<file path="src/rtl/muldiv_pkg.sv">
// Shared RV32M definitions: ALUOP codes, state encoding, widths.
// Imported by control_unit, alu and the multi-cycle mul/div unit.
package muldiv_pkg;

    localparam int XLEN  = 32;
    localparam int ITERS = 32;

    localparam logic [4:0] ALUOP_MUL    = 5'b01001;
    localparam logic [4:0] ALUOP_MULH   = 5'b01010;
    localparam logic [4:0] ALUOP_MULHU  = 5'b01011;
    localparam logic [4:0] ALUOP_MULHSU = 5'b01100;
    localparam logic [4:0] ALUOP_DIV    = 5'b01101;
    localparam logic [4:0] ALUOP_DIVU   = 5'b01110;
    localparam logic [4:0] ALUOP_REM    = 5'b01111;
    localparam logic [4:0] ALUOP_REMU   = 5'b10000;

    typedef enum logic [1:0] {
        S_IDLE   = 2'd0,
        S_CALC   = 2'd1,
        S_FINISH = 2'd2
    } state_t;

    function automatic logic is_muldiv(input logic [4:0] op);
        return (op >= ALUOP_MUL) && (op <= ALUOP_REMU);
    endfunction

    function automatic logic is_mul(input logic [4:0] op);
        return (op >= ALUOP_MUL) && (op <= ALUOP_MULHSU);
    endfunction

endpackage

</file>
<file path="src/rtl/muldiv_sign_fix.sv">
// Sign handling around the unsigned iterative core: operand magnitudes
// on entry, sign correction and RISC-V special results on exit.
module muldiv_sign_fix #(
    parameter int XLEN = muldiv_pkg::XLEN
) (
    input  logic [4:0]        start_op,
    input  logic [XLEN-1:0]   data1,
    input  logic [XLEN-1:0]   data2,
    output logic [XLEN-1:0]   mag1,
    output logic [XLEN-1:0]   mag2,
    output logic              sgn1,
    output logic              sgn2,
    output logic              dzero,
    output logic              dovf,
    input  logic [4:0]        op,
    input  logic              s1,
    input  logic              s2,
    input  logic              zero,
    input  logic              ovf,
    input  logic [XLEN-1:0]   m1,
    input  logic [2*XLEN-1:0] acc,
    output logic [XLEN-1:0]   result
);
    import muldiv_pkg::*;

    localparam logic [XLEN-1:0] MINV = {1'b1, {(XLEN-1){1'b0}}};

    logic              signed1;
    logic              signed2;
    logic              isdiv;
    logic              sdiv;
    logic [2*XLEN-1:0] prod;
    logic [XLEN-1:0]   quo;
    logic [XLEN-1:0]   rem;
    logic [XLEN-1:0]   dvd;

    // Magnitudes, sign flags and divide special-case flags for START
    always_comb begin
        signed1 = (start_op == ALUOP_MUL) || (start_op == ALUOP_MULH) ||
                  (start_op == ALUOP_MULHSU) || (start_op == ALUOP_DIV) ||
                  (start_op == ALUOP_REM);
        signed2 = (start_op == ALUOP_MUL) || (start_op == ALUOP_MULH) ||
                  (start_op == ALUOP_DIV) || (start_op == ALUOP_REM);
        sdiv    = (start_op == ALUOP_DIV) || (start_op == ALUOP_REM);
        isdiv   = is_muldiv(start_op) && !is_mul(start_op);
        sgn1    = signed1 & data1[XLEN-1];
        sgn2    = signed2 & data2[XLEN-1];
        mag1    = sgn1 ? -data1 : data1;
        mag2    = sgn2 ? -data2 : data2;
        dzero   = isdiv && (data2 == '0);
        dovf    = sdiv && (data1 == MINV) && (data2 == '1);
    end

    // Sign correction and special-case selection for FINISH
    always_comb begin
        prod   = (s1 ^ s2) ? -acc : acc;
        quo    = (s1 ^ s2) ? -acc[XLEN-1:0] : acc[XLEN-1:0];
        rem    = s1 ? -acc[2*XLEN-1:XLEN] : acc[2*XLEN-1:XLEN];
        dvd    = s1 ? -m1 : m1;
        result = '0;
        unique case (1'b1)
            (op == ALUOP_MUL):
                result = prod[XLEN-1:0];
            (op == ALUOP_MULH) || (op == ALUOP_MULHU) ||
            (op == ALUOP_MULHSU):
                result = prod[2*XLEN-1:XLEN];
            (op == ALUOP_DIV) || (op == ALUOP_DIVU):
                result = zero ? '1 : (ovf ? MINV : quo);
            (op == ALUOP_REM) || (op == ALUOP_REMU):
                result = zero ? dvd : (ovf ? '0 : rem);
            default:
                result = '0;
        endcase
    end

endmodule

</file>
<file path="src/rtl/muldiv_unit.sv">
// Iterative RV32M multiply/divide unit for the EX stage.
// Fixed 33-cycle latency; BUSY stalls the front of the pipe until DONE.
module muldiv_unit #(
    parameter int XLEN  = muldiv_pkg::XLEN,
    parameter int ITERS = muldiv_pkg::ITERS
) (
    input  logic            CLK,
    input  logic            RESET,
    input  logic            START,
    input  logic [4:0]      ALUOP,
    input  logic [XLEN-1:0] DATA1,
    input  logic [XLEN-1:0] DATA2,
    input  logic            FLUSH,
    output logic            BUSY,
    output logic            DONE,
    output logic [XLEN-1:0] RESULT
);
    import muldiv_pkg::*;

    localparam int            CW   = $clog2(ITERS);
    localparam logic [CW-1:0] LAST = CW'(ITERS - 1);

    state_t            state_q;
    state_t            state_d;
    logic              accept;
    logic [4:0]        op_q;
    logic [XLEN-1:0]   m1_q;
    logic [XLEN-1:0]   m2_q;
    logic              s1_q;
    logic              s2_q;
    logic              zero_q;
    logic              ovf_q;
    logic [2*XLEN-1:0] acc_q;
    logic [2*XLEN-1:0] acc_step;
    logic [CW-1:0]     cnt_q;
    logic [XLEN:0]     madd;
    logic [XLEN:0]     rtry;
    logic [XLEN:0]     rsub;
    logic [XLEN-1:0]   mag1;
    logic [XLEN-1:0]   mag2;
    logic              sgn1;
    logic              sgn2;
    logic              dzero;
    logic              dovf;
    logic [XLEN-1:0]   fix_result;

    muldiv_sign_fix #(.XLEN(XLEN)) u_fix (
        .start_op (ALUOP),
        .data1    (DATA1),
        .data2    (DATA2),
        .mag1     (mag1),
        .mag2     (mag2),
        .sgn1     (sgn1),
        .sgn2     (sgn2),
        .dzero    (dzero),
        .dovf     (dovf),
        .op       (op_q),
        .s1       (s1_q),
        .s2       (s2_q),
        .zero     (zero_q),
        .ovf      (ovf_q),
        .m1       (m1_q),
        .acc      (acc_q),
        .result   (fix_result)
    );

    assign accept = (state_q == S_IDLE) && START && !FLUSH &&
                    is_muldiv(ALUOP);
    assign BUSY   = (state_q != S_IDLE);

    // State register
    always_ff @(posedge CLK) begin
        if (RESET) state_q <= S_IDLE;
        else       state_q <= state_d;
    end

    // Next-state: accept, iterate ITERS times, finish; FLUSH aborts
    always_comb begin
        state_d = state_q;
        unique case (state_q)
            S_IDLE:   if (accept) state_d = S_CALC;
            S_CALC: begin
                if (FLUSH)              state_d = S_IDLE;
                else if (cnt_q == LAST) state_d = S_FINISH;
            end
            S_FINISH: state_d = S_IDLE;
            default:  state_d = S_IDLE;
        endcase
    end

    // One iteration: shift-add for multiply, restoring step for divide.
    // acc holds {partial product, multiplier} or {remainder, quotient}.
    always_comb begin
        madd = {1'b0, acc_q[2*XLEN-1:XLEN]} +
               (acc_q[0] ? {1'b0, m1_q} : '0);
        rtry = {acc_q[2*XLEN-1:XLEN], acc_q[XLEN-1]};
        rsub = rtry - {1'b0, m2_q};
        if (is_mul(op_q))
            acc_step = {madd, acc_q[XLEN-1:1]};
        else if (rsub[XLEN])
            acc_step = {rtry[XLEN-1:0], acc_q[XLEN-2:0], 1'b0};
        else
            acc_step = {rsub[XLEN-1:0], acc_q[XLEN-2:0], 1'b1};
    end

    // Operand latch on accept, iterative datapath and counter in CALC
    always_ff @(posedge CLK) begin
        if (RESET) begin
            op_q   <= '0;
            m1_q   <= '0;
            m2_q   <= '0;
            s1_q   <= 1'b0;
            s2_q   <= 1'b0;
            zero_q <= 1'b0;
            ovf_q  <= 1'b0;
            acc_q  <= '0;
            cnt_q  <= '0;
        end else if (accept) begin
            op_q   <= ALUOP;
            m1_q   <= mag1;
            m2_q   <= mag2;
            s1_q   <= sgn1;
            s2_q   <= sgn2;
            zero_q <= dzero;
            ovf_q  <= dovf;
            acc_q  <= {{XLEN{1'b0}}, (is_mul(ALUOP) ? mag2 : mag1)};
            cnt_q  <= '0;
        end else if (state_q == S_CALC) begin
            acc_q  <= acc_step;
            cnt_q  <= cnt_q + CW'(1);
        end
    end

    // Result write and one-cycle DONE pulse, suppressed by FLUSH
    always_ff @(posedge CLK) begin
        if (RESET) begin
            DONE   <= 1'b0;
            RESULT <= '0;
        end else begin
            DONE <= 1'b0;
            if (state_q == S_FINISH && !FLUSH) begin
                DONE   <= 1'b1;
                RESULT <= fix_result;
            end
        end
    end

endmodule

</file>
<file path="config.mk">
export PLATFORM = ihp-sg13g2
export DESIGN_NAME = muldiv_unit
export DESIGN_NICKNAME = d
export VERILOG_FILES = /design/src/rtl/muldiv_pkg.sv /design/src/rtl/muldiv_sign_fix.sv /design/src/rtl/muldiv_unit.sv
export SDC_FILE = /design/constraint.sdc
export NUM_CORES = 1
export LEC_CHECK = 0
export BUFFER_PORTS_ARGS = -buffer_cell sg13g2_buf_2
export CORE_UTILIZATION = 25
export CTS_CLUSTER_SIZE = 5
export DETAILED_ROUTE_END_ITERATION = 6
export SLEW_MARGIN = 20
export SYNTH_ARGS = -nofsm -noshare
export SYNTH_HDL_FRONTEND = slang
export SYNTH_SLANG_ARGS = --single-unit
</file>
<file path="constraint.sdc">
create_clock -name CLK -period 2.5 [get_ports CLK]
set_input_delay 0.25 -clock CLK [delete_from_list [all_inputs] [get_ports CLK]]
set_output_delay 0.25 -clock CLK [all_outputs]
set_load 0.005 [all_outputs]
</file>
# Word level (Yosys, flattened, before mapping)
# Index checks and enable logic that the tools add are counted.
# word_totals
ff_bits	177
# classes
order_cmp	5
bitwise_logic	3
eq_ne	20
n_addsub	9
mux	22
n_reduce_logical	30
# ops
cell	n
$mux 32	13
$mux 64	3
$neg 32->32	5
$pmux 32 s4	1
$eq 32x32->1 const B	2
$neg 64->64	1
$eq 5x4->1 const B	12
$add 32x32->33	1
$sub 33x32->33	1
$logic_not 32->1	1
$logic_and 1x1->1	11
$logic_or 1x1->1	11
$eq 5x5->1 const B	2
$ge 5x4->1 const B	2
$le 5x4->1 const B	2
$mux 2	3
$add 5x1->5 const B	1
$le 5x5->1 const B	1
$pmux 2 s2	1
$reduce_bool 2->1	2
$ne 3x3->1 const B	1
$and 1x1->1	2
$eq 2x1->1 const B	1
$eq 2x2->1 const B	1
other kinds (7)	8

# Logic depth before layout (Yosys ltp)
# logic_depth
depth_word	9
ltp_mapped	21

# Hierarchy
# A second synthesis with hierarchy kept.
# hier_totals
hier_cells	2617
hier_area_um2	33000.6
# modules_own_cells
mod	seq_area_each_um2	instances	area_each_um2	cells_each
muldiv_unit	8671.0	1	24018.3	1743
muldiv_sign_fix	0.0	1	8982.3	874

# Worst setup path after synthesis
# OpenSTA, ideal clock, no wires.
# synth_timing
path_kind	register -> register
start	register m1_q[0]
end	register RESULT[30]
path_stages_with_launch	22
path_slack_ps	-107
setup_time_ps	125
n_path_buf	7
arrival_ps	2482
path_cell_list	dfrbpq_1 -> buf_8 -> or4_1 -> nor4_2 -> nand3b_1 -> buf_2 -> or4_1 -> buf_2 -> or3_1 -> buf_4 -> or4_1 -> buf_4 -> nor3_2 -> nand2b_2 -> buf_4 -> nor4_2 -> nand3b_1 -> buf_2 -> o21ai_1 -> xnor2_1 -> a221oi_1 -> nor3_2
# synth_via
elab_chain_cells	4
# synth_rtl
element	line_no	rtl
from (decl)	muldiv_unit.sv:27	logic [XLEN-1:0] m1_q;
from (signal assigned)	muldiv_unit.sv:120	m1_q <= mag1;
$neg 32->32	muldiv_sign_fix.sv:59	dvd = s1 ? -m1 : m1;
$mux 32	muldiv_sign_fix.sv:59	
$mux 32	muldiv_sign_fix.sv:70	result = zero ? dvd : (ovf ? '0 : rem);
$pmux 32 s4	muldiv_sign_fix.sv:61	unique case (1'b1)
to (signal assigned)	muldiv_unit.sv:143	RESULT <= fix_result;
to (decl)	muldiv_unit.sv:16	output logic [XLEN-1:0] RESULT
# Every way passes these cells.
# A chain may end at the register's enable or synchronous reset.

# Final worst setup path
# layout_timing
start	register acc_q[33]
end	register acc_q[53]
# layout_via
elab_chain_cells	3
# layout_rtl
element	line_no	rtl
from (decl)	muldiv_unit.sv:33	logic [2*XLEN-1:0] acc_q;
from (signal assigned)	muldiv_unit.sv:126	acc_q <= {{XLEN{1'b0}}, (is_mul(ALUOP) ? mag2 : mag1)};
from (signal assigned)	muldiv_unit.sv:129	acc_q <= acc_step;
$sub 33x32->33	muldiv_unit.sv:97	rsub = rtry - {1'b0, m2_q};
$mux 64	muldiv_unit.sv:100	else if (rsub[XLEN])
$mux 64 (*)	muldiv_unit.sv:98	if (is_mul(op_q))
# Every way passes the cells marked *; elsewhere a longest branch is shown, timed or not.

==> qor.txt <==
Wire length on Metal2: 44.2 mm
Failing checks: max-fanout violations, negative setup slack
Clock network power share: 40.5%
Peak supply drop: 0.00658 V
Req. time, crit path: 2.65 ns
Dpl cell area: 36400 um^2
Worst-case clock buffer depth: 3
Final #Nets: 3343
Fin worst setup slack: -0.226 ns
Metal3 routed WL: 47.6 mm
Clock Latency Late Sink: 0.30 ns
Area growth syn-to-layout: 21.0%
Crit Path Class: register to register
Vias in the first global route: 19700
Routed len/inst: 30.4 um
DR vias: 20700
Total Power: 9.96 mW
Sequential share of power: 39.9%
Die ar.: 158000 um^2
GRT Util Overall: 7.99%
Clock slew at reported path FFs: 0.02 ns
Hold path startpoint: RESET
Final Hold Fails: 0
Detailed-route wire length: 99.8 mm
Cell area after synthesis: 33000 um^2
Routed wl Metal4: 7.32 mm
Largest net degree at the start of global routing: 17
Flop2flop setup slack: -0.23 ns
Fin crit period: 2.73 ns
CP endpoint kind: register
Post-Syn Instances: 2724
DRC errors left: 0
Number of CTS-inserted buffers: 49
Count of pins over their slew limit: 0
Drt pass-1 iters: 6
Initial DRC count: 1613
# IOs: 107
Starting density of the core: 25.3%
Routed vias/inst: 6.29
Fmax: 367 MHz
Normalized max-slew margin: 80.5%
Layout Cells excl Fill: 3283
Pwr Density: 250 nW/um^2
Num rows: 95
Switching share of power: 22.9%
Synth Area per Inst: 12.1 um^2
First-pass GRT wire length: 145 mm
Psw: 2.28 mW
Fin area: 39900 um^2
Final worst path period share: 109%
Crit Reg-Reg Startpoint: acc_q[33]$_SDFFE_PP0P_
# setup viols final: 44
Port bufs: 106
Setup Skew: 0.00702 ns
N_taps: 0
Final Hold Slack: 0.164 ns
Status: complete, but fails checks
DP HPWL: 82.6 mm
Ant. Diodes: 0
Hold Crit Class: primary input to register
GP Congestion: 0.538
Pins over their fanout limit: 1
Yosys reg bits: 177
Seq/Total Area, Yosys: 26.3%
GR Overflow Total: 0
Detail Route Antenna Nets: 0
Hold path depth: 2
Clk sinks: 177
Antenna violations before repair: 0
Tightest Pin Transition: 0.489 ns
Placed Cells: 3163
Lkg Pwr: 5810 nW
Core area: 130000 um^2
Hold-fix buffers at CTS: 0
YS warnings: 1
Comb pwr share: 19.6%
Worst EP arrival: 2.88 ns
Max layer used: Metal5
Die width: 398 um
Internal power: 7.67 mW
Worst setup SP type: register
CTS tree: built
RSZ-0062 raised after global routing: yes
H-tree depth: 5
Cell variety after synth: 35
Worst Reg-to-Reg Cells: 20
RR Endpoint: acc_q[53]$_SDFFE_PP0P_
Max-cap violations: 0
Crit-path max FO: 4
Share of cells above drive strength 1: 10.8%
Hold Path End: m1_q[3]$_SDFFE_PP0P_
Die H: 398 um
Clock root buffer: buf_16
worst max-delay path, cell delays in order (launching register included):
cell	delay, ns
dfrbpq_2	0.20
buf_8	0.08
inv_2	0.04
a221oi_1	0.23
nor3_2	0.09
o21ai_1	0.10
buf_2	0.12
o21ai_1	0.09
o21ai_1	0.18
buf_2	0.16
a21o_1	0.12
and4_2	0.19
a21oi_2	0.07
o21ai_1	0.14
buf_1	0.11
xnor2_1	0.10
buf_2	0.14
buf_4	0.13
nor2_1	0.07
xnor2_1	0.11
o21ai_1	0.12
layout make-up:
type | instances | area, um^2
fill | 8874 | 90300
inverter | 88 | 484
sequential | 177 | 8690
tie | 177 | 1280
multi-input combinational | 2092 | 21200
timing repair buffer | 685 | 5910
clock buffer | 49 | 2220
clock inverter | 15 | 81.6
through the flow:
step                worst slack, ns  TNS (ns)  util [%]
global route                 -0.364    -13.25      30.6
CTS                          -0.112     -1.98      30.1
global placement             -0.329     -8.85      27.9
detailed placement           -0.358     -9.72      27.9
finish                       -0.226     -5.63      30.6
floorplan                   -0.0782    -0.101         -
worst max path at each step:
stage,startpoint,endpoint,cells after the start
3_5_place_dp,acc_q[32]$_SDFFE_PP0P_,acc_q[49]$_SDFFE_PP0P_,18
2_1_floorplan,m1_q[0]$_SDFFE_PP0P_,RESULT[30]$_SDFFE_PP0P_,21
6_report,acc_q[33]$_SDFFE_PP0P_,acc_q[53]$_SDFFE_PP0P_,20
4_1_cts,acc_q[32]$_SDFFE_PP0P_,acc_q[37]$_SDFFE_PP0P_,19
3_3_place_gp,acc_q[32]$_SDFFE_PP0P_,acc_q[49]$_SDFFE_PP0P_,18
5_1_grt,acc_q[32]$_SDFFE_PP0P_,acc_q[37]$_SDFFE_PP0P_,19
cell usage in the layout, fill, tap and decap left out, types with 30 or more instances in the layout:
cell / count
nand2_1: 294
nor3_1: 71
xor2_1: 65
nor2_1: 341
or2_1: 30
dfrbpq_1: 169
a21oi_1: 226
nand4_1: 38
nand2b_1: 61
and2_1: 39
a22oi_1: 46
tiehi: 177
a221oi_1: 96
o21ai_1: 237
buf_16: 51
nor2b_1: 58
buf_1: 473
nand3_1: 60
buf_2: 169
inv_1: 100
xnor2_1: 211
repair_timing:
action | 4_1_cts | 5_1_grt
pin swaps | 39 | 89
setup buffers | 37 | 25
resized for setup | 41 | 94
endpoints found under the setup margin | 36 | 64
Yosys cell counts:
| library cell | instances | area, um^2 |
|---|---|---|
| nor3_1 | 91 | 826 |
| a21oi_1 | 250 | 2270 |
| xor2_1 | 65 | 943 |
| buf_4 | 20 | 290 |
| a221oi_1 | 96 | 1390 |
| nor4_1 | 16 | 174 |
| nor2_2 | 1 | 10.9 |
| o21ai_1 | 237 | 2150 |
| or2_1 | 31 | 281 |
| nand2_1 | 298 | 2160 |
| buf_8 | 4 | 94.3 |
| and3_1 | 16 | 203 |
| xnor2_1 | 211 | 3060 |
| tiehi | 1 | 7.26 |
| or4_1 | 12 | 174 |
| nor2_1 | 346 | 2510 |
| nand3_1 | 60 | 544 |
| a21o_1 | 29 | 368 |
| buf_2 | 43 | 390 |
| inv_1 | 88 | 479 |
| a22oi_1 | 46 | 499 |
| or3_1 | 11 | 140 |
| a21oi_2 | 2 | 29.0 |
| nand2b_1 | 61 | 553 |
| mux2_1 | 28 | 508 |
| and4_1 | 8 | 116 |
| nor4_2 | 9 | 196 |
| nor2b_1 | 61 | 553 |
| dfrbpq_1 | 177 | 8670 |
| nand4_1 | 38 | 414 |
| nand2b_2 | 3 | 43.5 |
| nor3_2 | 7 | 114 |
| buf_1 | 299 | 2170 |
| nand3b_1 | 20 | 254 |
| and2_1 | 39 | 354 |
state kept, by name, summed over array words and instances (netlist names):
register / count
ovf_q: 1
s1_q: 1
cnt_q: 5
RESULT: 32
m2_q: 32
zero_q: 1
DONE: 1
acc_q: 64
state_q: 2
s2_q: 1
m1_q: 32
op_q: 5
logic make-up (layout without fill, tap and decap cells):
logic type | Yosys count | after routing | share of synthesized area, %
simple gates | 1128 | 1128 | 29.2
compound gates | 660 | 660 | 20.4
buf+inv | 454 | 837 | 10.4
xor+xnor | 276 | 276 | 12.2
flops | 177 | 177 | 26.3
mux | 28 | 28 | 1.54
other cells | 1 | 177 | 0.0220
power groups by stage:
stage / Clock (mW) / Combinational [mW] / Sequential [mW]
after detailed placement: 0 / 1.59 / 4.00
final: 4.04 / 1.95 / 3.97
after CTS: 4.06 / 1.73 / 3.97
after floorplan: 0 / 1.10 / 3.95
after global placement: 0 / 1.57 / 4.00
after global routing: 4.20 / 2.08 / 3.97
metal layers:
metal,global-route usage [%],vias to the layer above
Metal4,0.515,36
Metal5,0.186,-
Metal3,13.8,915
Metal2,17.8,9507
Metal1,-,10200
Note: power is estimated with default switching activity, not from simulation.
